[src/rtl/gpio_edge_ctrl.sv]
// gpio_edge_ctrl: register-mapped GPIO with synchronised inputs, edge-detect sticky status and irq
module gpio_edge_ctrl #(
    parameter int WIDTH       = 32,
    parameter int SYNC_STAGES = 2,
    parameter int ADDR_W      = 5
) (
    input  logic              clock,
    input  logic              reset_n,
    input  logic              req,
    input  logic              we,
    input  logic [ADDR_W-1:0] addr,
    input  logic [31:0]       wdata,
    output logic [31:0]       rdata,
    output logic              rvalid,
    input  logic [WIDTH-1:0]  gpio_input,
    output logic [WIDTH-1:0]  gpio_output,
    output logic [WIDTH-1:0]  gpio_direction,
    output logic              irq
);
    localparam int CW = $clog2(SYNC_STAGES + 2);
    localparam logic [CW-1:0] WARM = CW'(SYNC_STAGES + 1);

    logic [SYNC_STAGES-1:0][WIDTH-1:0] r_sync;
    logic [WIDTH-1:0]  r_prev;
    logic [WIDTH-1:0]  r_dir;
    logic [WIDTH-1:0]  r_out;
    logic [WIDTH-1:0]  r_rise_en;
    logic [WIDTH-1:0]  r_fall_en;
    logic [WIDTH-1:0]  r_status;
    logic [CW-1:0]     r_warm;
    logic              r_irq;

    logic              w_wr;
    logic              w_rd;
    logic [ADDR_W-3:0] w_word;
    logic              w_sel_dir;
    logic              w_sel_out;
    logic              w_sel_in;
    logic              w_sel_rise;
    logic              w_sel_fall;
    logic              w_sel_sts;
    logic              w_sel_set;
    logic              w_sel_clr;
    logic [WIDTH-1:0]  w_wd;
    logic [WIDTH-1:0]  w_in;
    logic              w_armed;
    logic [WIDTH-1:0]  w_set;
    logic [WIDTH-1:0]  w_w1c;
    logic [WIDTH-1:0]  w_out_nxt;
    logic [WIDTH-1:0]  w_rmux;
    logic              w_unused;

    assign w_wr       = req & we;
    assign w_rd       = req & ~we;
    assign w_word     = addr[ADDR_W-1:2];
    assign w_sel_dir  = w_word == (ADDR_W-2)'(0);
    assign w_sel_out  = w_word == (ADDR_W-2)'(1);
    assign w_sel_in   = w_word == (ADDR_W-2)'(2);
    assign w_sel_rise = w_word == (ADDR_W-2)'(3);
    assign w_sel_fall = w_word == (ADDR_W-2)'(4);
    assign w_sel_sts  = w_word == (ADDR_W-2)'(5);
    assign w_sel_set  = w_word == (ADDR_W-2)'(6);
    assign w_sel_clr  = w_word == (ADDR_W-2)'(7);
    assign w_wd       = wdata[WIDTH-1:0];
    assign w_in       = r_sync[SYNC_STAGES-1];
    assign w_unused   = ^{addr[1:0], wdata};

    // Edge events are suppressed until the sync chain and prev sample hold real pin values
    assign w_armed = r_warm == WARM;
    assign w_set   = w_armed ? ((w_in & ~r_prev & r_rise_en) | (~w_in & r_prev & r_fall_en)) : '0;
    assign w_w1c   = (w_wr & w_sel_sts) ? w_wd : '0;

    // Next OUT value: plain write, atomic set or atomic clear
    always_comb begin
        w_out_nxt = !w_wr     ? r_out :
                    w_sel_out ? w_wd :
                    w_sel_set ? (r_out | w_wd) :
                    w_sel_clr ? (r_out & ~w_wd) : r_out;
    end

    // Read mux; write-only and unmapped offsets read as zero
    always_comb begin
        w_rmux = w_sel_dir  ? r_dir :
                 w_sel_out  ? r_out :
                 w_sel_in   ? w_in :
                 w_sel_rise ? r_rise_en :
                 w_sel_fall ? r_fall_en :
                 w_sel_sts  ? r_status : '0;
    end

    // Input synchroniser, previous sample and warm-up counter
    always_ff @(posedge clock or negedge reset_n) begin
        if (!reset_n) begin
            r_sync <= '0;
            r_prev <= '0;
            r_warm <= '0;
        end else begin
            r_sync <= {r_sync[SYNC_STAGES-2:0], gpio_input};
            r_prev <= w_in;
            r_warm <= w_armed ? r_warm : r_warm + CW'(1);
        end
    end

    // Control registers written from the bus
    always_ff @(posedge clock or negedge reset_n) begin
        if (!reset_n) begin
            r_dir     <= '0;
            r_out     <= '0;
            r_rise_en <= '0;
            r_fall_en <= '0;
        end else begin
            r_out <= w_out_nxt;
            if (w_wr && w_sel_dir) r_dir <= w_wd;
            if (w_wr && w_sel_rise) r_rise_en <= w_wd;
            if (w_wr && w_sel_fall) r_fall_en <= w_wd;
        end
    end

    // Sticky status with W1C; a coinciding set beats the clear; irq follows one cycle later
    always_ff @(posedge clock or negedge reset_n) begin
        if (!reset_n) begin
            r_status <= '0;
            r_irq    <= 1'b0;
        end else begin
            r_status <= (r_status & ~w_w1c) | w_set;
            r_irq    <= |r_status;
        end
    end

    // Registered read response; rdata holds when no read is issued
    always_ff @(posedge clock or negedge reset_n) begin
        if (!reset_n) begin
            rdata  <= '0;
            rvalid <= 1'b0;
        end else begin
            rvalid <= w_rd;
            if (w_rd) rdata <= 32'(w_rmux);
        end
    end

    assign gpio_output    = r_out;
    assign gpio_direction = r_dir;
    assign irq            = r_irq;
endmodule

[config.mk]
export PLATFORM = asap7
export DESIGN_NAME = gpio_edge_ctrl
export DESIGN_NICKNAME = d
export VERILOG_FILES = /design/src/rtl/gpio_edge_ctrl.sv
export SDC_FILE = /design/constraint.sdc
export NUM_CORES = 1
export LEC_CHECK = 0
export ABC_AREA = 0
export BUFFER_PORTS_ARGS = -buffer_cell BUFx2_ASAP7_75t_R
export CORE_ASPECT_RATIO = 0.5
export CORE_MARGIN = 0.5
export CORE_UTILIZATION = 42
export CORNER = BC
export DETAILED_ROUTE_END_ITERATION = 10
export HOLD_SLACK_MARGIN = 10.0
export PLACE_DENSITY = 0.72
export SYNTH_ARGS = -nofsm -noshare
export SYNTH_HDL_FRONTEND = slang
export SYNTH_SLANG_ARGS = --single-unit
export TNS_END_PERCENT = 5
[constraint.sdc]
# times in ps, capacitances in fF
create_clock -name clock -period 205 [get_ports clock]
set_input_delay 10.25 -clock clock [delete_from_list [all_inputs] [get_ports clock]]
set_output_delay 10.25 -clock clock [all_outputs]
set_load 1 [all_outputs]
==> summary.json, run 1 <==
{
  "period_share": {"value": 84.6, "unit": "%"},
  "areaGrowthSynthToFinish": {"value": 27.9, "unit": "%"},
  "post_synth_inst_count": {"value": 1359},
  "clock_sinks": {"value": 292},
  "synth_largest_type_area_fraction": {"value": 53.5, "unit": "%"},
  "insertedDiodeCount": {"value": 0},
  "post-cts-setup-buffers": {"value": 0},
  "die-area": {"value": 540, "unit": "µm²"},
  "grt_usage": {"value": 11.7, "unit": "%"},
  "start_util": {"value": 42.9, "unit": "%"},
  "placedCellCount": {"value": 1912},
  "wl_m2": {"value": 1730, "unit": "µm"},
  "vdd_drop_max": {"value": 8170, "unit": "µV"},
  "number_of_vias_after_detailed_routing": {"value": 16700},
  "rsz0062_at_grt": {"value": "no"},
  "worst_hold_slack": {"value": 12.0, "unit": "ps"},
  "num-fill-cells": {"value": 2368},
  "rows": {"value": 57},
  "cp-start-kind": {"value": "register"},
  "first_global_vias": {"value": 15200},
  "maximum_number_of_pins_on_one_net_before_global_route_repair": {"value": 75},
  "power_density": {"value": 20800, "unit": "mW/mm²"},
  "timing.critical_path.max_delay_family": {"value": "flip-flops"},
  "detail_route.vias_per_cell": {"value": 7.25},
  "postSynth.asyncResetShare": {"value": 100, "unit": "%"},
  "gp_congestion": {"value": 0.581},
  "leakagePower": {"value": 0.130, "unit": "µW"},
  "synth.top_cells.by_count": {"value": "DFFASRHQNx1_ASAP7_75t_R (292), INVx1_ASAP7_75t_R (197), AO21x1_ASAP7_75t_R (119), OR3x1_ASAP7_75t_R (115), NAND2x1_ASAP7_75t_R (73)"},
  "fmaxAchievable": {"value": 5770, "unit": "MHz"},
  "tritoncts.num_buffers": {"value": 15},
  "timing.critical_path.buf_inv": {"value": 1},
  "fin_crit": {"value": 173, "unit": "ps"},
  "fin_cells": {"value": 2304},
  "cts_tree": {"value": "built"},
  "maxCapViolations": {"value": 0},
  "critical_path_max_stage_delay": {"value": 52, "unit": "ps"},
  "m3RoutedLength": {"value": 2690, "unit": "µm"},
  "m4_wirelength": {"value": 689, "unit": "µm"},
  "crit_path_end_kind": {"value": "register"},
  "worst_margin_pin_slew": {"value": 170, "unit": "ps"},
  "fp.dieW": {"value": 32.4, "unit": "µm"},
  "insertion_delay": {"value": 66, "unit": "ps"},
  "synth.cell_area": {"value": 207, "unit": "µm²"},
  "synth_seq_area_share": {"value": 53.5, "unit": "%"},
  "synth-seq-cells": {"value": 292},
  "yosysMostFrequentCell": {"value": "DFFASRHQNx1_ASAP7_75t_R"},
  "h-tree-depth": {"value": 1},
  "placement.io_buffers": {"value": 168},
  "postRouteAntennaNets": {"value": 0},
  "drv_slew": {"value": 0},
  "multi_input_logic_area": {"value": 77.7, "unit": "µm²"},
  "setup_tns": {"value": 0, "unit": "ps"},
  "drive_gt1_share": {"value": 39.0, "unit": "%"},
  "drt_iter0_drc": {"value": 458},
  "timing.clock.skew": {"value": 6.48, "unit": "ps"},
  "core_area": {"value": 482, "unit": "µm²"},
  "synth_top_flop_cell": {"value": "DFFASRHQNx1_ASAP7_75t_R"},
  "finalSetupViolations": {"value": 0},
  "timing.final.hold_violations": {"value": 0},
  "design.final.nets": {"value": 2227},
  "critical_path.max_fanout": {"value": 19},
  "crit_path_cell_trace": {"value": "OR2x2, BUFx6f, AO21x1, OAI21x1"},
  "clock_tree.buffer_depth": {"value": 3},
  "hold_path_class": {"value": "in -> reg"},
  "post_synth_main_area_contributors": {"value": "DFFASRHQNx1_ASAP7_75t_R (54%), AO21x1_ASAP7_75t_R (5.0%), OR3x1_ASAP7_75t_R (4.9%), INVx1_ASAP7_75t_R (4.2%), OA22x2_ASAP7_75t_R (3.4%)"},
  "regArea": {"value": 111, "unit": "µm²"},
  "avgRoutedWirePerCell": {"value": 2.29, "unit": "µm"},
  "synthesis.yosys.warnings": {"value": 1},
  "place_hpwl": {"value": 3250, "unit": "µm"},
  "critPathArrivalTime": {"value": 222, "unit": "ps"},
  "clkSlewWorstSetupHoldPaths": {"value": 20, "unit": "ps"},
  "floorplan.io_pins": {"value": 171},
  "syn-mean-instance-area": {"value": 0.152, "unit": "µm²"},
  "clockRootBuffer": {"value": "BUFx8_ASAP7_75t_R"},
  "detailed_routing_iterations_pass_1": {"value": 4},
  "worst-setup-path-type": {"value": "reg -> reg"},
  "grt_first_pass_wirelength": {"value": 8040, "unit": "µm"},
  "critPathRequiredTime": {"value": 253, "unit": "ps"},
  "route.final.wire_length": {"value": 5270, "unit": "µm"},
  "grt-ovfl-total": {"value": 0},
  "worst_path_max_delay_cell": {"value": "DFFASRHQNx1_ASAP7_75t_R"},
  "status": {"value": "complete, no violations"},
  "die-height": {"value": 16.7, "unit": "µm"},
  "library_cells_used_by_synthesis": {"value": 32},
  "cell_type_contributing_the_most_total_cell_area_after_synthesis": {"value": "DFFASRHQNx1_ASAP7_75t_R"},
  "drc": {"value": 0},
  "max-slew-margin-rel": {"value": 47.0, "unit": "%"}
}
## state kept, by name (all words and copies together) (netlist names)
register        count
gpio_output        32
r_rise_en          32
gpio_direction     32
rvalid              1
r_status           32
rdata              32
irq                 1
r_fall_en          32
r_prev             32
w_in               32
r_warm              2
r_sync             32
## cells by family (layout without fill, tap and decap cells)
family / count (synthesis) / count (layout) / synth area share [%]
AO/OA/AOI/OAI: 346 / 346 / 18.7
buffers and inverters: 294 / 805 / 8.92
flip-flops: 292 / 292 / 53.5
other: 1 / 292 / 0.0211
AND/OR/NAND/NOR: 426 / 426 / 18.8
## worst reg2reg max path, delay by kind of cell (launching register included)
kind	cells	stage delay, ps
AO/OA/AOI/OAI	2	35
flip-flops	1	52
buffers and inverters	1	29
AND/OR/NAND/NOR	1	40
## power by group
part           internal [µW]  switching (µW)  total (µW)
clock network            727             750        1480
registers               2260             285        2540
logic                    819             668        1490
total                   3800            1700        5500
## routing by layer
layer | up-vias | part of all wire [%] | global-route usage (%)
M6 | 0 | 0 | 0
M1 | 5888 | - | -
M4 | 201 | 13 | 1.92
M2 | 9195 | 33 | 28.4
M5 | 2 | 2.9 | 1.96
M3 | 1420 | 51 | 24.8
M7 | - | 0 | 0
## layout make-up
class	count	area share (%)
Clock buffer	19	1.96
Tap cell	143	1.58
Inverter	201	3.36
Timing Repair Buffer	580	16.7
Clock inverter	5	0.325
Sequential cell	292	41.8
Tie cell	292	4.83
Multi-Input combinational cell	772	29.4
## repair_timing
item                                    in CTS  in global routing
gates resized for setup                      0                  0
hold buffers                               367                  1
endpoints found under the setup margin       0                  0
endpoints found under the hold margin      496                  2
## through the flow
step,area (µm²),util [%],power (µW),setup slack (ps)
6_report,265,54.9,5500,31.6
4_1_cts,264,54.9,5490,36.7
3_5_place_dp,232,48.1,3850,9.76
2_1_floorplan,220,-,3450,70.9
3_3_place_gp,232,48.1,3840,11.6
5_1_grt,265,54.9,5640,28.6
## worst paths after layout
| path | slack (ps) | startpoint | cells after the start | to |
|---|---|---|---|---|
| min reg2reg | 29 | r_sync[12] | 1 | w_in[12] |
| max reg2reg | 32 | r_warm[1] | 4 | r_status[27] |
| min in group asynchronous | 15 | reset_n | 7 | gpio_direction[13] |
| min | 12 | gpio_input[9] | 7 | r_sync[9] |
| max in group asynchronous | 101 | reset_n | 8 | r_rise_en[28] |
| max | 32 | r_warm[1] | 4 | r_status[27] |
## layout by cell type, fill, tap and decap left out, types with 62 or more instances in the layout
cell type                instances
AND2x2_ASAP7_75t_R              62
AO21x1_ASAP7_75t_R             119
BUFx2_ASAP7_75t_R              535
DFFASRHQNx1_ASAP7_75t_R        292
INVx1_ASAP7_75t_R              197
NAND2x1_ASAP7_75t_R             72
NOR2x1_ASAP7_75t_R              66
OA21x2_ASAP7_75t_R              65
OR3x1_ASAP7_75t_R              114
TIEHIx1_ASAP7_75t_R            292
(Power assumes the default switching activity.)
==> run 2, diff against run 1 <==
- PLACE_DENSITY: 0.72 -> 0.74
- clock period: 205 -> 140 ps (I/O delays scaled with it)
==> run 2 against run 1 <==
Against the previous run: global-route usage up 0.73 points; critical path type is now reg -> out; design area up 4.6%; flip-flop and latch count unchanged; power up 51%; hold slack worse by 1.2 ps; the run now ends with setup timing unresolved; via count up 3.6%; combinational power up 61%; utilization up 2.5 points; clock skew down 0.097 ps.
==> summary.json, run 2 (synthesis gave the netlist of run 1 again) <==
{
  "hold_path_class": {"value": "in -> reg"},
  "finalSetupViolations": {"value": 92},
  "detail_route.vias_per_cell": {"value": 7.17},
  "power_density": {"value": 30000, "unit": "mW/mm²"},
  "m4_wirelength": {"value": 752, "unit": "µm"},
  "clock_sinks": {"value": 292},
  "timing.clock.skew": {"value": 6.39, "unit": "ps"},
  "m3RoutedLength": {"value": 2900, "unit": "µm"},
  "areaGrowthSynthToFinish": {"value": 33.8, "unit": "%"},
  "floorplan.io_pins": {"value": 171},
  "status": {"value": "finished with violations"},
  "tritoncts.num_buffers": {"value": 15},
  "critPathRequiredTime": {"value": 133, "unit": "ps"},
  "gp_congestion": {"value": 0.586},
  "fin_crit": {"value": 150, "unit": "ps"},
  "wl_m2": {"value": 1700, "unit": "µm"},
  "rows": {"value": 57},
  "number_of_vias_after_detailed_routing": {"value": 17300},
  "critPathArrivalTime": {"value": 143, "unit": "ps"},
  "rsz0062_at_grt": {"value": "yes"},
  "design_power_total": {"value": 8300, "unit": "µW"},
  "critical_path.max_fanout": {"value": 3},
  "min_from": {"value": "addr[3]"},
  "max-slew-margin-rel": {"value": 54.1, "unit": "%"},
  "detailed_routing_iterations_pass_1": {"value": 4},
  "drc": {"value": 0},
  "timing.final.ws_setup": {"value": -9.69, "unit": "ps"},
  "start_util": {"value": 42.9, "unit": "%"},
  "insertedDiodeCount": {"value": 0},
  "avgRoutedWirePerCell": {"value": 2.31, "unit": "µm"},
  "design.final.nets": {"value": 2338},
  "setup_tns": {"value": -402, "unit": "ps"},
  "fmaxAchievable": {"value": 6680, "unit": "MHz"},
  "placedCellCount": {"value": 1982},
  "insertion_delay": {"value": 66, "unit": "ps"},
  "worst-setup-path-type": {"value": "reg -> out"},
  "grt_first_pass_wirelength": {"value": 8550, "unit": "µm"},
  "die-area": {"value": 540, "unit": "µm²"},
  "grt_usage": {"value": 12.4, "unit": "%"},
  "reg_to_reg_slack_setup": {"value": -7, "unit": "ps"},
  "grt-ovfl-total": {"value": 0},
  "core_area": {"value": 482, "unit": "µm²"},
  "layout_commonest_cell": {"value": "BUFx2_ASAP7_75t_R"},
  "die-height": {"value": 16.7, "unit": "µm"},
  "drive_gt1_share": {"value": 42.3, "unit": "%"},
  "route.final.wire_length": {"value": 5580, "unit": "µm"},
  "clkSlewWorstSetupHoldPaths": {"value": 21, "unit": "ps"},
  "maxCapViolations": {"value": 0},
  "clock_tree.buffer_depth": {"value": 3},
  "crit_path_end_kind": {"value": "output pin"},
  "h-tree-depth": {"value": 1},
  "timing.rr.start": {"value": "r_status[27]"},
  "placement.io_buffers": {"value": 168},
  "hold_depth": {"value": 6},
  "maximum_number_of_pins_on_one_net_before_global_route_repair": {"value": 57},
  "fp.dieW": {"value": 32.4, "unit": "µm"},
  "most-common-layout-cells": {"value": "BUFx2_ASAP7_75t_R (478), DFFASRHQNx1_ASAP7_75t_R (292), TIEHIx1_ASAP7_75t_R (292)"},
  "vdd_drop_max": {"value": 13900, "unit": "µV"},
  "worst_reg2reg_endpoint": {"value": "irq"},
  "first_global_vias": {"value": 16200},
  "period_share": {"value": 107, "unit": "%"},
  "worst_margin_pin_slew": {"value": 147, "unit": "ps"},
  "postRouteAntennaNets": {"value": 0},
  "endpoint_worst_hold": {"value": "rdata[31]"},
  "place_hpwl": {"value": 3580, "unit": "µm"},
  "cp-start-kind": {"value": "register"},
  "drv_slew": {"value": 0},
  "clockRootBuffer": {"value": "BUFx8_ASAP7_75t_R"},
  "cts_tree": {"value": "built"},
  "failing_checks": {"value": "setup timing"},
  "timing.final.hold_violations": {"value": 0},
  "timing.reg2reg.worst_path_depth": {"value": 4},
  "fin_cells": {"value": 2415},
  "leakagePower": {"value": 0.143, "unit": "µW"},
  "drt_iter0_drc": {"value": 524}
}
-- run 2: cell types whose count changed in the layout (fill, tap and decap cells not counted), sizes merged --
cell     previous run  this run
BUF               599       714
INV               204       202
CKINVDC             2         0
-- run 2: through the flow --
| stage | setup WS (ps) | area (µm²) | util [%] | hold slack, ps |
|---|---|---|---|---|
| 4_1_cts | -9.96 | 277 | 57.4 | 9.98 |
| 2_1_floorplan | 7.30 | 220 | - | -9.90 |
| 6_report | -9.69 | 277 | 57.4 | 10.8 |
| 3_5_place_dp | -16.2 | 240 | 49.7 | 6.99 |
| 3_3_place_gp | -15.3 | 240 | 49.7 | 7.47 |
| 5_1_grt | -15.1 | 277 | 57.4 | 10.8 |
-- run 2: worst max-delay path, cell delays in order (launching register included) --
cell and delay [ps]:
DFFASRHQNx1_ASAP7_75t_R 53, INVx1_ASAP7_75t_R 10, BUFx3_ASAP7_75t_R 13
-- run 2: worst max path at each step --
stage | to | depth (start not counted) | start | slack [ps]
2_1_floorplan | r_status[14] | 4 | r_warm[1] | 7
6_report | gpio_direction[4] | 2 | gpio_direction[4] | -10
4_1_cts | gpio_direction[21] | 3 | gpio_direction[21] | -10
3_3_place_gp | r_rise_en[17] | 7 | addr[3] | -15
3_5_place_dp | r_rise_en[23] | 7 | addr[3] | -16
5_1_grt | gpio_direction[21] | 3 | gpio_direction[21] | -15
-- run 2: repair_timing --
| item | in CTS | in global routing |
|---|---|---|
| endpoints found under the hold margin | 517 | 1 |
| hold buffers | 403 | 1 |
| setup buffers | 4 | 1 |
| gates resized for setup | 102 | 0 |
| setup endpoints to repair | 97 | 97 |
| gates cloned | 0 | 0 |
-- run 2: power breakdown --
part | switching [µW] | internal (µW) | total [µW]
Clock | 1060 | 1100 | 2170
Combinational | 1030 | 1370 | 2400
Sequential | 426 | 3300 | 3730
Total | 2520 | 5780 | 8300
-- run 2: cell type report --
class / count / area [µm²]
clock inverter: 1 / 0.0875
clock buffer: 23 / 5.58
tap: 143 / 4.17
sequential: 292 / 111
timing repair buffer: 691 / 56.7
fill: 2247 / 205
multi-input combinational: 772 / 77.7
inverter: 201 / 8.98
tie: 292 / 12.8
-- run 2: layer usage --
layer	vias to the layer above	part of all wire, %	GRT usage [%]
M1	6110	-	-
M2	9387	31	28.8
M3	1574	52	26.9
M4	243	13	1.99
M5	0	4.0	2.89
M6	0	0	0
M7	-	0	0
==> run 3, diff against run 2 <==
- CORE_UTILIZATION: 42 -> 54
- PLACE_DENSITY: 0.74 -> 0.89
==> run 3 against run 2 <==
Against the previous run: cell count is 0.21% lower; flip-flop and latch count stayed put; design area is 0.11% higher; count of clock-buffer cells in the layout is 1 lower; sequential power hardly changed; largest cell class unchanged; maximum frequency is 2.0% lower; highest routed layer is now M7; register-to-register slack worse by 5 ps; utilization is 16 points higher; non-clock buffer count is 11 higher; power is 4.2% higher; the run still ends with setup timing unresolved; combinational power is 11% higher.
==> summary.json, run 3 (synthesis gave the netlist of run 1 again) <==
{
  "most-common-layout-cells": {"value": "BUFx2_ASAP7_75t_R (455), DFFASRHQNx1_ASAP7_75t_R (292), TIEHIx1_ASAP7_75t_R (292)"},
  "insertion_delay": {"value": 66, "unit": "ps"},
  "grt_usage": {"value": 17.5, "unit": "%"},
  "critical_path.max_fanout": {"value": 3},
  "grt-ovfl-total": {"value": 0},
  "core_area": {"value": 380, "unit": "µm²"},
  "worst-setup-path-type": {"value": "reg -> out"},
  "route.final.wire_length": {"value": 7100, "unit": "µm"},
  "start_util": {"value": 54.4, "unit": "%"},
  "first_global_vias": {"value": 17300},
  "m3RoutedLength": {"value": 3510, "unit": "µm"},
  "max-slew-margin-rel": {"value": 52.2, "unit": "%"},
  "areaGrowthSynthToFinish": {"value": 34.0, "unit": "%"},
  "final_core_utilization": {"value": 72.9, "unit": "%"},
  "timing.final.hold_violations": {"value": 0},
  "rsz0062_at_grt": {"value": "yes"},
  "gp_congestion": {"value": 0.579},
  "placed_cell_area": {"value": 238, "unit": "µm²"},
  "power_density": {"value": 31200, "unit": "mW/mm²"},
  "cts_tree": {"value": "built"},
  "num-fill-cells": {"value": 1242},
  "status": {"value": "finished with violations"},
  "avgRoutedWirePerCell": {"value": 2.95, "unit": "µm"},
  "fin_crit": {"value": 153, "unit": "ps"},
  "placement.io_buffers": {"value": 168},
  "clock_sinks": {"value": 292},
  "critPathRequiredTime": {"value": 133, "unit": "ps"},
  "layout_commonest_cell": {"value": "BUFx2_ASAP7_75t_R"},
  "period_share": {"value": 109, "unit": "%"},
  "drc": {"value": 0},
  "drive_gt1_share": {"value": 42.5, "unit": "%"},
  "detailed_routing_iterations_pass_1": {"value": 4},
  "leakagePower": {"value": 0.144, "unit": "µW"},
  "clockRootBuffer": {"value": "BUFx8_ASAP7_75t_R"},
  "cp-start-kind": {"value": "register"},
  "timing.clock.skew": {"value": 6.94, "unit": "ps"},
  "rows": {"value": 51},
  "wl_m2": {"value": 1520, "unit": "µm"},
  "tritoncts.num_buffers": {"value": 15},
  "number_of_vias_after_detailed_routing": {"value": 19800},
  "grt_first_pass_wirelength": {"value": 9440, "unit": "µm"},
  "multi_input_logic_area": {"value": 77.7, "unit": "µm²"},
  "detailedPlace.worstSlack": {"value": -15.1, "unit": "ps"},
  "detail_route.vias_per_cell": {"value": 8.22},
  "design.final.nets": {"value": 2349},
  "fp.dieW": {"value": 28.7, "unit": "µm"},
  "floorplan.io_pins": {"value": 171},
  "drt_iter0_drc": {"value": 864},
  "die-height": {"value": 14.8, "unit": "µm"},
  "regArea": {"value": 111, "unit": "µm²"},
  "place_hpwl": {"value": 3510, "unit": "µm"},
  "h-tree-depth": {"value": 1},
  "worst_margin_pin_slew": {"value": 153, "unit": "ps"},
  "crit_path_end_kind": {"value": "output pin"},
  "timing.final.ws_setup": {"value": -12.7, "unit": "ps"},
  "maximum_number_of_pins_on_one_net_before_global_route_repair": {"value": 50},
  "clock_tree.buffer_depth": {"value": 3},
  "die-area": {"value": 425, "unit": "µm²"},
  "insertedDiodeCount": {"value": 0},
  "critPathArrivalTime": {"value": 146, "unit": "ps"},
  "fmaxAchievable": {"value": 6550, "unit": "MHz"},
  "maxCapViolations": {"value": 0},
  "reg_to_reg_slack_setup": {"value": -13, "unit": "ps"},
  "clkSlewWorstSetupHoldPaths": {"value": 21, "unit": "ps"},
  "failing_checks": {"value": "setup timing"},
  "finalSetupViolations": {"value": 119},
  "vdd_drop_max": {"value": 13500, "unit": "µV"},
  "hold_path_class": {"value": "in -> reg"},
  "m4_wirelength": {"value": 1540, "unit": "µm"},
  "post-route-cell-area": {"value": 277, "unit": "µm²"},
  "drv_slew": {"value": 0},
  "postRouteAntennaNets": {"value": 0}
}
run 3: changes by cell type in the layout (fill, tap and decap cells not counted), sizes merged:
cell and change:
INV -1, BUF +10, CKINVDC +1
run 3: layer usage:
| metal | part of all wire [%] | GRT usage [%] | vias up |
|---|---|---|---|
| M7 | 0.41 | 0.119 | - |
| M4 | 22 | 5.79 | 618 |
| M6 | 0.32 | 0.0750 | 16 |
| M2 | 21 | 37.2 | 9756 |
| M5 | 6.8 | 5.93 | 38 |
| M3 | 49 | 37.0 | 3243 |
| M1 | - | - | 6131 |
run 3: final timing paths:
| kind | start | endpoint | depth (start not counted) |
|---|---|---|---|
| worst max register to register | r_status[14] | irq | 4 |
| min in group asynchronous | reset_n | r_sync[29] | 6 |
| worst min-delay path | wdata[9] | r_rise_en[9] | 6 |
| worst min register to register | r_sync[8] | w_in[8] | 1 |
| worst max-delay path | gpio_direction[13] | gpio_direction[13] | 2 |
| max in group asynchronous | reset_n | r_sync[9] | 7 |
run 3: stage by stage:
| step | power, µW | instances | TNS, ps | hold WS [ps] |
|---|---|---|---|---|
| after detailed placement | 5710 | 1964 | -1475 | 6.71 |
| final | 8650 | 2410 | -663 | 10.7 |
| after CTS | 8230 | 2373 | -389 | 10.0 |
| after global routing | 8730 | 2410 | -859 | 10.0 |
| after global placement | 5680 | 1964 | -1222 | 6.52 |
| after floorplan | 5060 | 1650 | 0 | -9.90 |
run 3: what timing repair did:
| action | CTS | global route |
|---|---|---|
| endpoints found under the setup margin | 97 | 111 |
| hold buffers | 380 | 3 |
| setup buffers | 9 | 34 |
| gates resized for setup | 99 | 4 |
| hold endpoints to repair | 517 | 3 |
| cloned | 0 | 0 |
| pin swaps | 3 | 2 |
run 3: worst max-delay path: stages (launching register included):
cell and delay (ps):
DFFASRHQNx1_ASAP7_75t_R 53, INVx1_ASAP7_75t_R 12, BUFx3_ASAP7_75t_R 14
run 3: layout make-up:
type	count	share of cell area, %
sequential	292	40.0
clock inverter	1	0.116
multi-input combinational	772	28.1
tie	292	4.61
timing repair buffer	702	20.7
clock buffer	22	1.99
tap	128	1.35
inverter	201	3.24
run 3: where the power goes:
group / total [µW] / internal, µW / switching, µW
Combinational: 2670 / 1470 / 1190
Sequential: 3750 / 3300 / 456
Clock: 2230 / 1100 / 1130
